<file path="config.mk">
export PLATFORM = asap7
export DESIGN_NAME = gate_vector_sequencer
export DESIGN_NICKNAME = d
export VERILOG_FILES = /design/src/rtl/gate_vector_sequencer.sv
export SDC_FILE = /design/constraint.sdc
export NUM_CORES = 1
export LEC_CHECK = 0
export BUFFER_PORTS_ARGS = -buffer_cell BUFx4_ASAP7_75t_R
export CAP_MARGIN = 15
export CORE_MARGIN = 1
export CORE_UTILIZATION = 56
export CORNER = BC
export DETAILED_ROUTE_END_ITERATION = 10
export PLACE_DENSITY = 0.89
export SLEW_MARGIN = 40
export SYNTH_ARGS = -nofsm -noshare
export SYNTH_HDL_FRONTEND = slang
export SYNTH_SLANG_ARGS = --single-unit
export TNS_END_PERCENT = 30
</file>
<file path="constraint.sdc">
# times in ps, capacitances in fF
create_clock -name clk -period 220 [get_ports clk]
set_input_delay 44 -clock clk [delete_from_list [all_inputs] [get_ports clk]]
set_output_delay 44 -clock clk [all_outputs]
set_load 1 [all_outputs]
</file>
<file path="src/rtl/gate_vector_sequencer.sv">
// Truth-table stimulus driver and checker for a 2-input gate: steps {a,b} through
// 00,01,10,11, samples the gate output at the end of each hold window, counts mismatches.
module gate_vector_sequencer #(
  parameter int HOLD_CYCLES = 20,
  parameter int CNT_W       = 5
) (
  input  logic       clk,
  input  logic       rst,
  input  logic       start,
  input  logic [1:0] op,
  input  logic       dut_out,
  output logic       a,
  output logic       b,
  output logic       busy,
  output logic       done,
  output logic       pass,
  output logic [2:0] err_cnt,
  output logic [1:0] vec_idx
);

  typedef enum logic [1:0] {IDLE, DRIVE, FINISH} state_t;

  localparam logic [CNT_W-1:0] CNT_LAST = CNT_W'(HOLD_CYCLES - 1);

  state_t           state;
  state_t           state_next;
  logic [1:0]       op_q;
  logic [CNT_W-1:0] cnt;
  logic             sample;
  logic             last_vec;
  logic             exp_out;
  logic             miss;
  logic [2:0]       err_next;

  // The driven vector and its index are the same register pair.
  assign vec_idx  = {a, b};
  assign sample   = (state == DRIVE) && (cnt == CNT_LAST);
  assign last_vec = (vec_idx == 2'd3);

  always_comb begin
    exp_out = 1'b0;
    case (op_q)
      2'b00:   exp_out = a & b;
      2'b01:   exp_out = a | b;
      2'b10:   exp_out = a ^ b;
      default: exp_out = ~(a & b);
    endcase
  end

  assign miss     = sample && (dut_out != exp_out);
  assign err_next = (miss && (err_cnt != 3'd4)) ? err_cnt + 3'd1 : err_cnt;

  always_ff @(posedge clk) begin
    if (rst) state <= IDLE;
    else     state <= state_next;
  end

  always_comb begin
    state_next = state;
    case (state)
      IDLE:    if (start) state_next = DRIVE;
      DRIVE:   if (sample && last_vec) state_next = FINISH;
      FINISH:  state_next = IDLE;
      default: state_next = IDLE;
    endcase
  end

  always_comb begin
    busy = 1'b0;
    done = 1'b0;
    case (state)
      DRIVE:   busy = 1'b1;
      FINISH:  done = 1'b1;
      default: ;
    endcase
  end

  always_ff @(posedge clk) begin
    if (rst) begin
      op_q    <= '0;
      cnt     <= '0;
      a       <= 1'b0;
      b       <= 1'b0;
      err_cnt <= '0;
      pass    <= 1'b0;
    end else begin
      case (state)
        IDLE: begin
          if (start) begin
            op_q    <= op;
            err_cnt <= '0;
            pass    <= 1'b0;
            cnt     <= '0;
            a       <= 1'b0;
            b       <= 1'b0;
          end
        end
        DRIVE: begin
          err_cnt <= err_next;
          if (sample) begin
            cnt <= '0;
            // pass is decided from err_next so a miss on the final vector counts.
            if (last_vec) pass <= (err_next == 3'd0);
            else          {a, b} <= vec_idx + 2'd1;
          end else begin
            cnt <= cnt + 1'b1;
          end
        end
        FINISH: begin
          cnt <= '0;
          a   <= 1'b0;
          b   <= 1'b0;
        end
        default: ;
      endcase
    end
  end

endmodule

</file>
---- After elaboration in Yosys (flattened, before gate mapping) ----
Cells that the tools add are included.
storage, ports and cells
  register bits ........................... 15
  input bits .............................. 6
  output and inout port bits .............. 10
  word-level logic and storage cells ...... 64
cells by class
  $add $sub $neg .......................... 3
  equal/unequal tests ..................... 13
  mux-type cells .......................... 22
  bitwise operators ....................... 4
  reductions and logical operators ........ 15
operators with widths
  operator                                        count
  one-hot mux 5 bit (3 select lines)              1
  two-way mux 5 bit                               2
  two-way mux 1 bit                               9
  one-hot mux 1 bit (3 select lines)              3
  != test 2 bit (second input constant)           4
  AND reduction 2 bit                             4
  AND reduction 4 bit                             2
  == test 2 bit (second input constant)           3
  two-way mux 3 bit                               2
  one-hot mux 3 bit (2 select lines)              1
  adder 5 x 1 -> 5 bit (second input constant)    1
  == test 5 bit (second input constant)           1
  == test 2 x 1 -> 1 bit (second input constant)  2
  logical AND 1 bit                               4
  zero test 2 bit                                 2
  two-way mux 2 bit                               2
  one-hot mux 2 bit (2 select lines)              1
  adder 3 x 1 -> 3 bit (second input constant)    1
  zero test 3 bit                                 1
  != test 3 bit (second input constant)           1
  nonzero test 3 bit                              1
  adder 2 x 1 -> 2 bit (second input constant)    1
  != test 2 x 1 -> 1 bit (second input constant)  1
  one-hot mux 1 bit (2 select lines)              1
  other kinds (6)                                 6

---- Longest topological paths before layout ----
Gate-level depths: netlist of run 1.
  depth in word-level cells ............... 11
  gate-level depth with buffers ........... 6
  mapped depth without buffers ............ 6

---- Worst setup path before layout of run 1 ----
OpenSTA, ideal clock, no wires.
  path type ............................... reg2reg
  start point ............................. reg a
  end point ............................... reg pass
  library setup time ...................... 15.1 ps
  arrival time ............................ 178.1 ps
  data required time ...................... 204.9 ps
  setup slack ............................. 26.8 ps
  cell stages (with the launch flop) ...... 7
  buffers on the path ..................... 1
  period minus slack after synthesis ...... 193.2 ps
  cells stage by stage .................... DFFHQNx1 -> BUFx6f -> OA211x2 -> OR3x1 -> XOR2x2 -> AND5x1 -> OA21x2
on the way
  cells in the longest elaborated chain, start to end .. 11
  elaborated cells on any way between the ends .. 16
  classes of those cells .................. eq/ne (3); mux (5); bitwise (4); reduce/logical (4)
ends and longest elaborated chain
  item                                line    source
  from (decl)                         12      output logic a,
  from (signal assigned)              104     else {a, b} <= vec_idx + 2'd1;
  bitwise AND 1 bit                   43, 46
  inverter 1 bit                      46      default: exp_out = ~(a & b);
  one-hot mux 1 bit (3 select lines)  42      case (op_q)
  != test 1 bit                       50      assign miss = sample && (dut_out != exp_out);
  logical AND 1 bit                   50
  logical AND 1 bit                   51      assign err_next = (miss && (err_cnt != 3'd4)) ? err_cnt + 3'd1 : err_cnt;
  two-way mux 3 bit                   51
  zero test 3 bit                     103     if (last_vec) pass <= (err_next == 3'd0);
  two-way mux 1 bit                   103
  two-way mux 1 bit                   100     if (sample) begin
  one-hot mux 1 bit (2 select lines)  87      case (state)
  to (signal assigned)                103
  to (decl)                           16      output logic pass,
Several ways; a longest one is shown, not always the timed one. The select of a mux whose other input is x is not followed.
A chain may end at the register's enable or synchronous reset.

---- Worst setup path in the final report of run 1 ----
  start point ............................. reg state[0]
  end point ............................... out busy
on the way
  cells in the longest elaborated chain, start to end .. 2
ends and longest elaborated chain
  item                    line  source
  from (decl)             25    state_t state;
  from (signal assigned)  55    else state <= state_next;
  == test 2 x 1 -> 1 bit  71    case (state)
  two-way mux 1 bit       71
  to (decl)               14    output logic busy,
Every way passes these cells.

==> results_dict.tcl, run 1 <==
set metrics [dict create \
    status "completed" \
    syn_nets 121 \
    cp_cell_sequence "INVx1 > NAND2x2 > INVx2 > BUFx4" \
    port_buffer_count 15 \
    largest_net_degree_at_the_start_of_global_routing 10 \
    crit_required_ps 176 \
    slew_headroom_pct 81.6 \
    post-cts-setup-buffer-count 0 \
    power.share.clock_pct 37.2 \
    max_buffers_root_to_sink 2 \
    yosys.area.top_type "DFFHQNx1_ASAP7_75t_R" \
    ctsRootBufferMaster "BUFx2_ASAP7_75t_R" \
    clkSlewWorstSetupHoldPaths_ps 22 \
    synth-simple-area-share_pct 33.3 \
    dpl-instance-area_um2 15.8 \
    synth.top_cell.area_share_pct 32.2 \
    drt-total-wl_um 240 \
    layout_setup_ws_ps 9.19 \
    final_total_negative_setup_slack_ps 0 \
    setup_slack_at_placement_ps 25.4 \
    critical_path.slowest_cell "DFFHQNx1_ASAP7_75t_R" \
    hold_depth 2 \
    worstReg2RegStart "a" \
    core_area_um2 22.3 \
    dr_wl_m3_um 118 \
    r2r_setup_slack_ps 29 \
    ys_types 25 \
    detailedRoute.firstPassIterationCount 3 \
    hold_viol_final 0 \
    detail_route.vias_per_cell 6.50 \
    design.portCount 16 \
    wl_m4_um 18 \
    grt.total_usage_pct 6.59 \
    min-delay-path-class "in2reg" \
    floorplan.initialDensity_pct 61.0 \
    cts-buffers-inserted 3 \
    n_antenna_cell 0 \
    layout-drive-gt1-share_pct 40.8 \
    post_synth_main_area_contributors "DFFHQNx1_ASAP7_75t_R, OA211x2_ASAP7_75t_R, OR3x1_ASAP7_75t_R" \
    final_antenna_net_count 0 \
    fillers 121 \
    synth_comb_area_leader "simple AND/OR/NAND/NOR gates" \
    grt_pass1_wl_um 419 \
    worst_r2r_endpoint "pass" \
    hold_end "b" \
    finalNetCount 137 \
    fin_worst_skew_ps 2.86 \
    fmax_mhz 4740 \
    drt_first_iter_violations 17 \
    synth_xor_area_share_pct 2.36 \
    finalWeightedCongestion 0.484 \
    tritoncts_clock_tree "built" \
    worst_ir_drop_vdd_v 0.00559 \
    least_margin_pin_slew_ps 59.0 \
    via_count 1066 \
    synth_sequential_area_ratio_pct 32.2 \
    drc_errors 0 \
    synth_compound_area_share_pct 22.9 \
    report.final.setup_viol 0 \
    layout.cell_area.non_filler_um2 16.3 \
    r2r_cells 5 \
    clock-sinks 15 \
    detail_route.wl_per_cell_um 1.46 \
    comb_power_share_pct 15.0 \
    cts_resized 0 \
    cellInternalPower_w 0.000171 \
    htree_num_levels 1 \
    crit_path_arrival_time_ps 167 \
    area.growth.synth_to_final_pct 19.6 \
    slew_viol_final 0 \
    die_width_um 6.93 \
    hold_path_startpoint "rst" \
    die_area_um2 48.0 \
    synthesis.area_per_instance_um2 0.118 \
    start_kind "register" \
    setup.worst_path.class "reg2out" \
    maxCapViolCount 0 \
    place.detailed.hpwl_um 194 \
    vias_in_the_first_global_route 1007 \
    cts.hold.buffers_added 0 \
    end_kind "output pin" \
    globalRouteOverflowTotal 0 \
    most-common-layout-cells "DFFHQNx1_ASAP7_75t_R, BUFx4_ASAP7_75t_R, INVx1_ASAP7_75t_R" \
    yosys.area_share.adder_pct 0 \
    placementRows 17 \
    chip_height_um 6.93 \
    yosys_register_bits 15 \
    worstPathMaxFanout 8 \
    clkLatencyLatePin_ps 33 \
    pwr_density_cell_nw_per_um2 13900 \
    switching_share_pct 24.6 \
    rsz0062_at_grt "no" \
    maximum_cell_stage_delay_along_the_critical_path_ps 50 \
    pwr-share-seq_pct 47.9 \
    wl_m2_um 98 \
    final_period_minus_worst_setup_slack_ps 211 \
    synth.yosys.warnings 1 \
    power_leakage_nw 10.6 \
    netlist_instances 115 \
    switching_power_summed_over_all_nets_w 0.0000559 \
    synth.cell_area_um2 13.6 \
    final_worst_path_period_share_pct 95.8 \
]
-- cell usage after synthesis --
library cell,number
OA211x2_ASAP7_75t_R,8
BUFx2_ASAP7_75t_R,5
OAI22x1_ASAP7_75t_R,1
AO32x1_ASAP7_75t_R,1
DFFHQNx1_ASAP7_75t_R,15
INVx1_ASAP7_75t_R,13
NAND2x1_ASAP7_75t_R,6
AO21x1_ASAP7_75t_R,6
AND2x2_ASAP7_75t_R,7
BUFx6f_ASAP7_75t_R,1
INVx2_ASAP7_75t_R,1
OR3x1_ASAP7_75t_R,10
AND4x1_ASAP7_75t_R,1
OA21x2_ASAP7_75t_R,8
XOR2x2_ASAP7_75t_R,1
OR4x1_ASAP7_75t_R,3
AOI21x1_ASAP7_75t_R,5
XNOR2x2_ASAP7_75t_R,1
AND5x1_ASAP7_75t_R,4
OR2x2_ASAP7_75t_R,4
NOR3x1_ASAP7_75t_R,1
AND3x1_ASAP7_75t_R,2
BUFx4f_ASAP7_75t_R,1
OR5x1_ASAP7_75t_R,3
NOR2x1_ASAP7_75t_R,7
-- worst max path at each step --
stage / start / endpoint / slack (ps)
after floorplan: a / pass / 27
after global placement: a / pass / 27
after detailed placement: a / pass / 25
after CTS: state[0] / busy / 2
after global routing: state[0] / busy / 4
final: state[0] / busy / 9
-- critical path, delay by kind of cell, from the launching register on --
family | cells | cell delay, ps
buf+inv | 3 | 61
flops | 1 | 50
simple gates | 1 | 21
-- power by group through the flow --
stage          clock network [W]  logic [W]  registers (W)
2_1_floorplan                  0  0.0000266       0.000112
3_3_place_gp                   0  0.0000332       0.000113
3_5_place_dp                   0  0.0000334       0.000113
4_1_cts                0.0000843  0.0000336       0.000109
5_1_grt                0.0000875  0.0000352       0.000109
6_report               0.0000843  0.0000340       0.000109
-- sequential cells by signal, indices dropped and copies added (netlist names) --
name     flops
a            1
b            1
cnt          5
err_cnt      3
op_q         2
pass         1
state        2
-- cell type report --
type                    instances  area, um2  area share (%)
well taps                      34      0.991            6.09
multi-input cells              79       8.03            49.4
flip-flops and latches         15       4.37            26.9
inverters                      14      0.627            3.85
clock buffers                   4      0.452            2.78
repair buffers                 18       1.79            11.0
-- logic make-up after synthesis --
logic type,Yosys count
DFF,15
and+or+nand+nor,48
xor gates and xnor gates,2
AOI/OAI and AO/OA,29
buffers and inverters,21
-- layer usage --
metal	global-route usage [%]	part of all wire, %	vias up
M7	0	0	-
M6	0	0	0
M5	1.75	2.1	0
M4	2.40	7.5	11
M3	12.8	49	57
M2	15.1	41	563
M1	-	-	435
-- metrics by stage --
stage | hold slack (ps) | cells | utilization [%] | total power [W]
after CTS | 25.7 | 164 | 72.7 | 0.000226
after floorplan | 47.1 | 115 | - | 0.000139
after detailed placement | 49.5 | 160 | 70.7 | 0.000146
after global routing | 25.6 | 164 | 72.9 | 0.000231
final | 26.8 | 164 | 72.9 | 0.000227
after global placement | 49.6 | 160 | 70.7 | 0.000146
Note: power is estimated with default switching activity, not from simulation.
==> inputs of run 2 (changes only) <==
--- a/config.mk
+++ b/config.mk
@@ -8,10 +8,10 @@
 export BUFFER_PORTS_ARGS = -buffer_cell BUFx4_ASAP7_75t_R
 export CAP_MARGIN = 15
 export CORE_MARGIN = 1
-export CORE_UTILIZATION = 56
+export CORE_UTILIZATION = 50
 export CORNER = BC
 export DETAILED_ROUTE_END_ITERATION = 10
-export PLACE_DENSITY = 0.89
+export PLACE_DENSITY = 0.85
 export SLEW_MARGIN = 40
 export SYNTH_ARGS = -nofsm -noshare
 export SYNTH_HDL_FRONTEND = slang
==> constraint.sdc (replaced) <==
# times in ps, capacitances in fF
create_clock -name clk -period 180 [get_ports clk]
set_input_delay 36 -clock clk [delete_from_list [all_inputs] [get_ports clk]]
set_output_delay 36 -clock clk [all_outputs]
set_load 1 [all_outputs]
==> run 2 against run 1 <==
Effect of this change:
- the run now ends with negative setup slack unresolved
- setup slack got worse by 11 ps
- non-clock buffer count rose by 15
- global-route usage rose by 0.21 points
- total power rose by 12%
- final cell count rose by 12%
- largest cell class unchanged
- largest power group unchanged
==> results_dict.tcl, run 2 (same netlist as run 1, synthesis figures left out) <==
set metrics [dict create \
    launch_point_of_the_worst_path "b" \
    violations "negative setup slack" \
    design.portCount 16 \
    maximum_cell_stage_delay_along_the_critical_path_ps 45 \
    final_worst_path_period_share_pct 101 \
    worstReg2RegStart "b" \
    ctsRootBufferMaster "BUFx2_ASAP7_75t_R" \
    worstPathMaxFanout 5 \
    detailedRoute.firstPassIterationCount 2 \
    detail_route.vias_per_cell 6.32 \
    crit_required_ps 206 \
    cp_cell_sequence "OA211x2 > OR3x1 > XOR2x2 > AND5x1 > OA21x2" \
    critical_path.slowest_cell "DFFHQNx1_ASAP7_75t_R" \
    report.final.setup_viol 1 \
    wl_m4_um 22 \
    cts-buffers-inserted 3 \
    placementRows 19 \
    largest_register_ff_count 5 \
    floorplan.initialDensity_pct 51.2 \
    stdcell_count 183 \
    place.detailed.hpwl_um 210 \
    fmax_mhz 5510 \
    layout-drive-gt1-share_pct 48.3 \
    pwr-share-seq_pct 51.6 \
    die_width_um 7.22 \
    clkLatencyLatePin_ps 32 \
    final_util_pct 66.1 \
    grt_pass1_wl_um 458 \
    hold-worst-slack_ps 27.2 \
    cellInternalPower_w 0.000185 \
    start_kind "register" \
    wl_m2_um 100 \
    area.growth.synth_to_final_pct 29.2 \
    n_antenna_cell 0 \
    dr_wl_m3_um 140 \
    end_kind "register" \
    top_layer_used "M5" \
    via_count 1157 \
    maxCapViolCount 0 \
    hold_path_startpoint "op[1]" \
    final_period_minus_worst_setup_slack_ps 182 \
    status "finished with violations" \
    setup.worst_path.class "reg2reg" \
    placedCellCount 177 \
    clkSlewWorstSetupHoldPaths_ps 20 \
    slew_headroom_pct 88.6 \
    slew_viol_final 0 \
    final_total_negative_setup_slack_ps -1.63 \
    core_area_um2 26.6 \
    comb_power_share_pct 20.2 \
    tritoncts_clock_tree "built" \
    power.share.clock_pct 28.2 \
    htree_num_levels 1 \
    globalRouteOverflowTotal 0 \
    pwr_density_cell_nw_per_um2 14500 \
    least_margin_pin_slew_ps 36.4 \
    detail_route.wl_per_cell_um 1.48 \
    chip_height_um 7.22 \
    largest_registers "cnt (5), err_cnt (3)" \
    max_buffers_root_to_sink 2 \
    mostFrequentLayoutCell "BUFx3_ASAP7_75t_R" \
    power_leakage_nw 12.3 \
    fin_worst_skew_ps 1.95 \
    drc_errors 0 \
    finalNetCount 152 \
    clock-sinks 15 \
    drt_first_iter_violations 23 \
    final_antenna_net_count 0 \
    critPathTopFamily "simple AND/OR/NAND/NOR gates" \
    most-common-layout-cells "BUFx3_ASAP7_75t_R, BUFx4_ASAP7_75t_R, DFFHQNx1_ASAP7_75t_R" \
    largest_net_degree_at_the_start_of_global_routing 10 \
    crit_buf_inv 0 \
    switching_share_pct 27.3 \
    rsz0062_at_grt "yes" \
    switching_power_summed_over_all_nets_w 0.0000696 \
    largest_register "cnt" \
    drt-total-wl_um 271 \
    finalWeightedCongestion 0.479 \
    vias_in_the_first_global_route 1111 \
    port_buffer_count 15 \
    die_area_um2 52.1 \
    layout_setup_ws_ps -1.63 \
    grt.total_usage_pct 6.81 \
    hold_viol_final 0 \
    min-delay-path-class "in2reg" \
    worst_ir_drop_vdd_v 0.00592 \
    crit_path_arrival_time_ps 207 \
]
==> run 2: metal layers <==
metal  track usage (%)  up-vias
M6                   0        0
M3                15.2       57
M1                   -      465
M4                2.38       16
M7                   0        -
M5                1.84        0
M2                13.5      619
==> run 2: path summary, 6_finish.rpt <==
kind                            slack, ps      end  depth (start not counted)
worst min-delay path                   27  op_q[1]                          2
worst min register to register         49   cnt[4]                          2
worst max register to register         -2     pass                          5
worst max-delay path                   -2     pass                          5
==> run 2: repair_timing <==
| item | CTS | global route |
|---|---|---|
| setup buffers | 2 | 0 |
| setup endpoints to repair | 2 | 3 |
| pin swaps | 3 | 2 |
| hold buffers | 0 | 0 |
| resized for setup | 3 | 0 |
==> run 2: power by group through the flow <==
| stage | Combinational (W) | Clock (W) | Sequential, W |
|---|---|---|---|
| floorplan | 0.0000325 | 0 | 0.000137 |
| global placement | 0.0000488 | 0 | 0.000136 |
| detailed placement | 0.0000494 | 0 | 0.000136 |
| CTS | 0.0000512 | 0.0000714 | 0.000132 |
| global route | 0.0000533 | 0.0000743 | 0.000132 |
| finish | 0.0000515 | 0.0000719 | 0.000131 |
==> run 2: area by class of cell <==
class	instances	area [um2]
Timing Repair Buffer	33	3.11
Fill cell	148	9.03
Multi-Input combinational cell	79	8.03
Clock buffer	4	0.292
Tap cell	38	1.11
Sequential cell	15	4.39
Inverter	14	0.642
==> run 2: metrics by stage <==
step / power [W] / setup slack (ps) / area, um2
floorplan: 0.000170 / -8.14 / 13.6
finish: 0.000255 / -1.63 / 17.6
CTS: 0.000254 / -2.28 / 17.6
global placement: 0.000185 / -4.56 / 17.0
detailed placement: 0.000186 / -7.06 / 17.0
global route: 0.000259 / -5.63 / 17.6
==> run 2: worst register-to-register path: stages (launching register included) <==
cell and delay [ps]:
DFFHQNx1_ASAP7_75t_R 45, OA211x2_ASAP7_75t_R 32, OR3x1_ASAP7_75t_R 24, XOR2x2_ASAP7_75t_R 31, AND5x1_ASAP7_75t_R 28, OA21x2_ASAP7_75t_R 16
==> inputs of run 3 (changes only) <==
--- a/config.mk
+++ b/config.mk
@@ -7,8 +7,10 @@
 export LEC_CHECK = 0
 export BUFFER_PORTS_ARGS = -buffer_cell BUFx4_ASAP7_75t_R
 export CAP_MARGIN = 15
+export CELL_PAD_IN_SITES_DETAIL_PLACEMENT = 1
+export CELL_PAD_IN_SITES_GLOBAL_PLACEMENT = 1
 export CORE_MARGIN = 1
-export CORE_UTILIZATION = 50
+export CORE_UTILIZATION = 39
 export CORNER = BC
 export DETAILED_ROUTE_END_ITERATION = 10
 export PLACE_DENSITY = 0.85
==> run 3 against run 2 <==
Effect of this change:
- the run still ends with negative setup slack unresolved
- clock power about the same
- count of clock-buffer cells in the layout is the same
- final cell count is 2.2% higher
- fmax fell by 1.4%
- global-route usage shrank 0.22 points
- flip-flop and latch count unchanged
- non-clock buffer count stayed put
- via count fell by 2.2%
- core utilization down 13 points
- setup slack lost 2.5 ps
- clock skew grew 0.30 ps
- largest cell class unchanged
==> results_dict.tcl, run 3 (same netlist as run 1, synthesis figures left out) <==
set metrics [dict create \
    largest_register_ff_count 5 \
    vias_in_the_first_global_route 1128 \
    post-layout-total-power_w 0.000254 \
    clkSlewWorstSetupHoldPaths_ps 21 \
    hold_viol_final 0 \
    drt_first_iter_violations 13 \
    core_area_um2 33.1 \
    cts.hold.buffers_added 0 \
    clkLatencyLatePin_ps 32 \
    fillers 262 \
    maximum_cell_stage_delay_along_the_critical_path_ps 46 \
    fmax_mhz 5430 \
    clock-sinks 15 \
    critical_path.slowest_cell "DFFHQNx1_ASAP7_75t_R" \
    globalRoutem2Util_pct 14.1 \
    worstReg2RegStart "a" \
    finalNetCount 152 \
    global_route.usage.m4_pct 1.79 \
    stdcell_count 187 \
    final_antenna_net_count 0 \
    globalRouteOverflowTotal 0 \
    tritoncts_clock_tree "built" \
    critPathTopFamily "simple AND/OR/NAND/NOR gates" \
    ctsRootBufferMaster "BUFx2_ASAP7_75t_R" \
    die_width_um 7.91 \
    pwr_density_cell_nw_per_um2 14400 \
    most-common-layout-cells "BUFx3_ASAP7_75t_R, DFFHQNx1_ASAP7_75t_R, BUFx4_ASAP7_75t_R" \
    worst-path-stages 5 \
    r2r_setup_slack_ps -4 \
    min-delay-path-class "in2reg" \
    n_antenna_cell 0 \
    maxCapViolCount 0 \
    sequential_cell_area_um2 4.37 \
    grt_pass1_wl_um 503 \
    final_worst_path_period_share_pct 102 \
    power_leakage_nw 12.2 \
    cts-buffers-inserted 3 \
    largest_net_degree_at_the_start_of_global_routing 10 \
    report.final.setup_viol 2 \
    place.detailed.hpwl_um 246 \
    layout-drive-gt1-share_pct 47.6 \
    layout.cell_area.non_filler_um2 17.7 \
    global_route.usage.m3_pct 14.2 \
    port_buffer_count 15 \
    r2r_cells 5 \
    chip_height_um 7.91 \
    fin_worst_skew_ps 2.25 \
    start_kind "register" \
    floorplan.initialDensity_pct 41.1 \
    drt-total-wl_um 309 \
    max_buffers_root_to_sink 2 \
    mostFrequentLayoutCell "BUFx3_ASAP7_75t_R" \
    area_of_the_multi_input_gates_um2 8.03 \
    slew_viol_final 0 \
    area.growth.synth_to_final_pct 29.9 \
    hold_path_startpoint "op[1]" \
    hold_end "op_q[1]" \
    launch_point_of_the_worst_path "a" \
    status "finished with violations" \
    rsz0062_at_grt "yes" \
    final_period_minus_worst_setup_slack_ps 184 \
    end_kind "register" \
    layout_setup_ws_ps -4.16 \
    largest_register "cnt" \
    crit_required_ps 206 \
    detailedRoute.firstPassIterationCount 2 \
    htree_num_levels 1 \
    grt.total_usage_pct 6.58 \
    slew_headroom_pct 88.1 \
    cp_cell_sequence "OA211x2 > OR3x1 > XOR2x2 > AND5x1 > OA21x2" \
    dpl-instance-area_um2 17.2 \
    crit_buf_inv 0 \
    worst_ir_drop_vdd_v 0.00586 \
    detail_route.wl_per_cell_um 1.65 \
    finalWeightedCongestion 0.461 \
    hold_depth 2 \
    crit_path_arrival_time_ps 210 \
    setup.worst_path.class "reg2reg" \
    placementRows 21 \
    design.portCount 16 \
    final_total_negative_setup_slack_ps -5.02 \
    worst_r2r_endpoint "pass" \
    placedCellCount 182 \
    largest_registers "cnt (5), err_cnt (3)" \
    via_count 1131 \
    drc_errors 0 \
    violations "negative setup slack" \
    die_area_um2 62.5 \
    worstPathMaxFanout 5 \
    detail_route.vias_per_cell 6.05 \
    least_margin_pin_slew_ps 38.0 \
    globalRoute.busiestLayer "M3" \
]
run 3: metal layers:
layer  part of all wire, %  routed length (um)
M2                      39                 122
M3                      51                 157
M4                     6.5                  20
M5                     2.9                   9
M6                       0                   0
M7                       0                   0
run 3: area by class of cell:
| cell class | instances | area share [%] |
|---|---|---|
| sequential | 15 | 24.8 |
| tap | 42 | 6.93 |
| clock buffer | 4 | 1.65 |
| multi-input combinational | 79 | 45.5 |
| timing repair buffer | 33 | 17.6 |
| inverter | 14 | 3.63 |
run 3: worst max-delay path by stage:
stage | endpoint | slack (ps)
after floorplan | pass | -8
after detailed placement | pass | -8
after global routing | pass | -8
after CTS | pass | -4
after global placement | pass | -5
final | pass | -4
run 3: power breakdown:
part	leakage, nW	internal (W)	switching [W]
combinational	9.61	0.0000267	0.0000248
sequential	2.46	0.000128	0.00000283
clock	0.174	0.0000297	0.0000419
total	12.2	0.000185	0.0000695
run 3: stage by stage:
stage	hold slack [ps]	setup WS, ps	utilization (%)
after CTS	27.5	-3.77	53.2
final	27.5	-4.16	53.4
after global routing	26.9	-7.61	53.4
after global placement	48.3	-4.72	52.1
after detailed placement	49.6	-7.74	52.1
after floorplan	47.1	-8.14	-
run 3: worst reg2reg max path, delay by kind of cell, from the launching register on:
family | cells | stage delay (ps)
and+or+nand+nor | 2 | 52
AOI/OAI and AO/OA | 2 | 49
DFF | 1 | 46
xor gates and xnor gates | 1 | 32
run 3: timing repair:
| action | 4_1_cts | 5_1_grt |
|---|---|---|
| setup endpoints to repair | 2 | 5 |
| pin swaps | 0 | 3 |
| gates resized for setup | 2 | 0 |
| setup buffers | 0 | 1 |
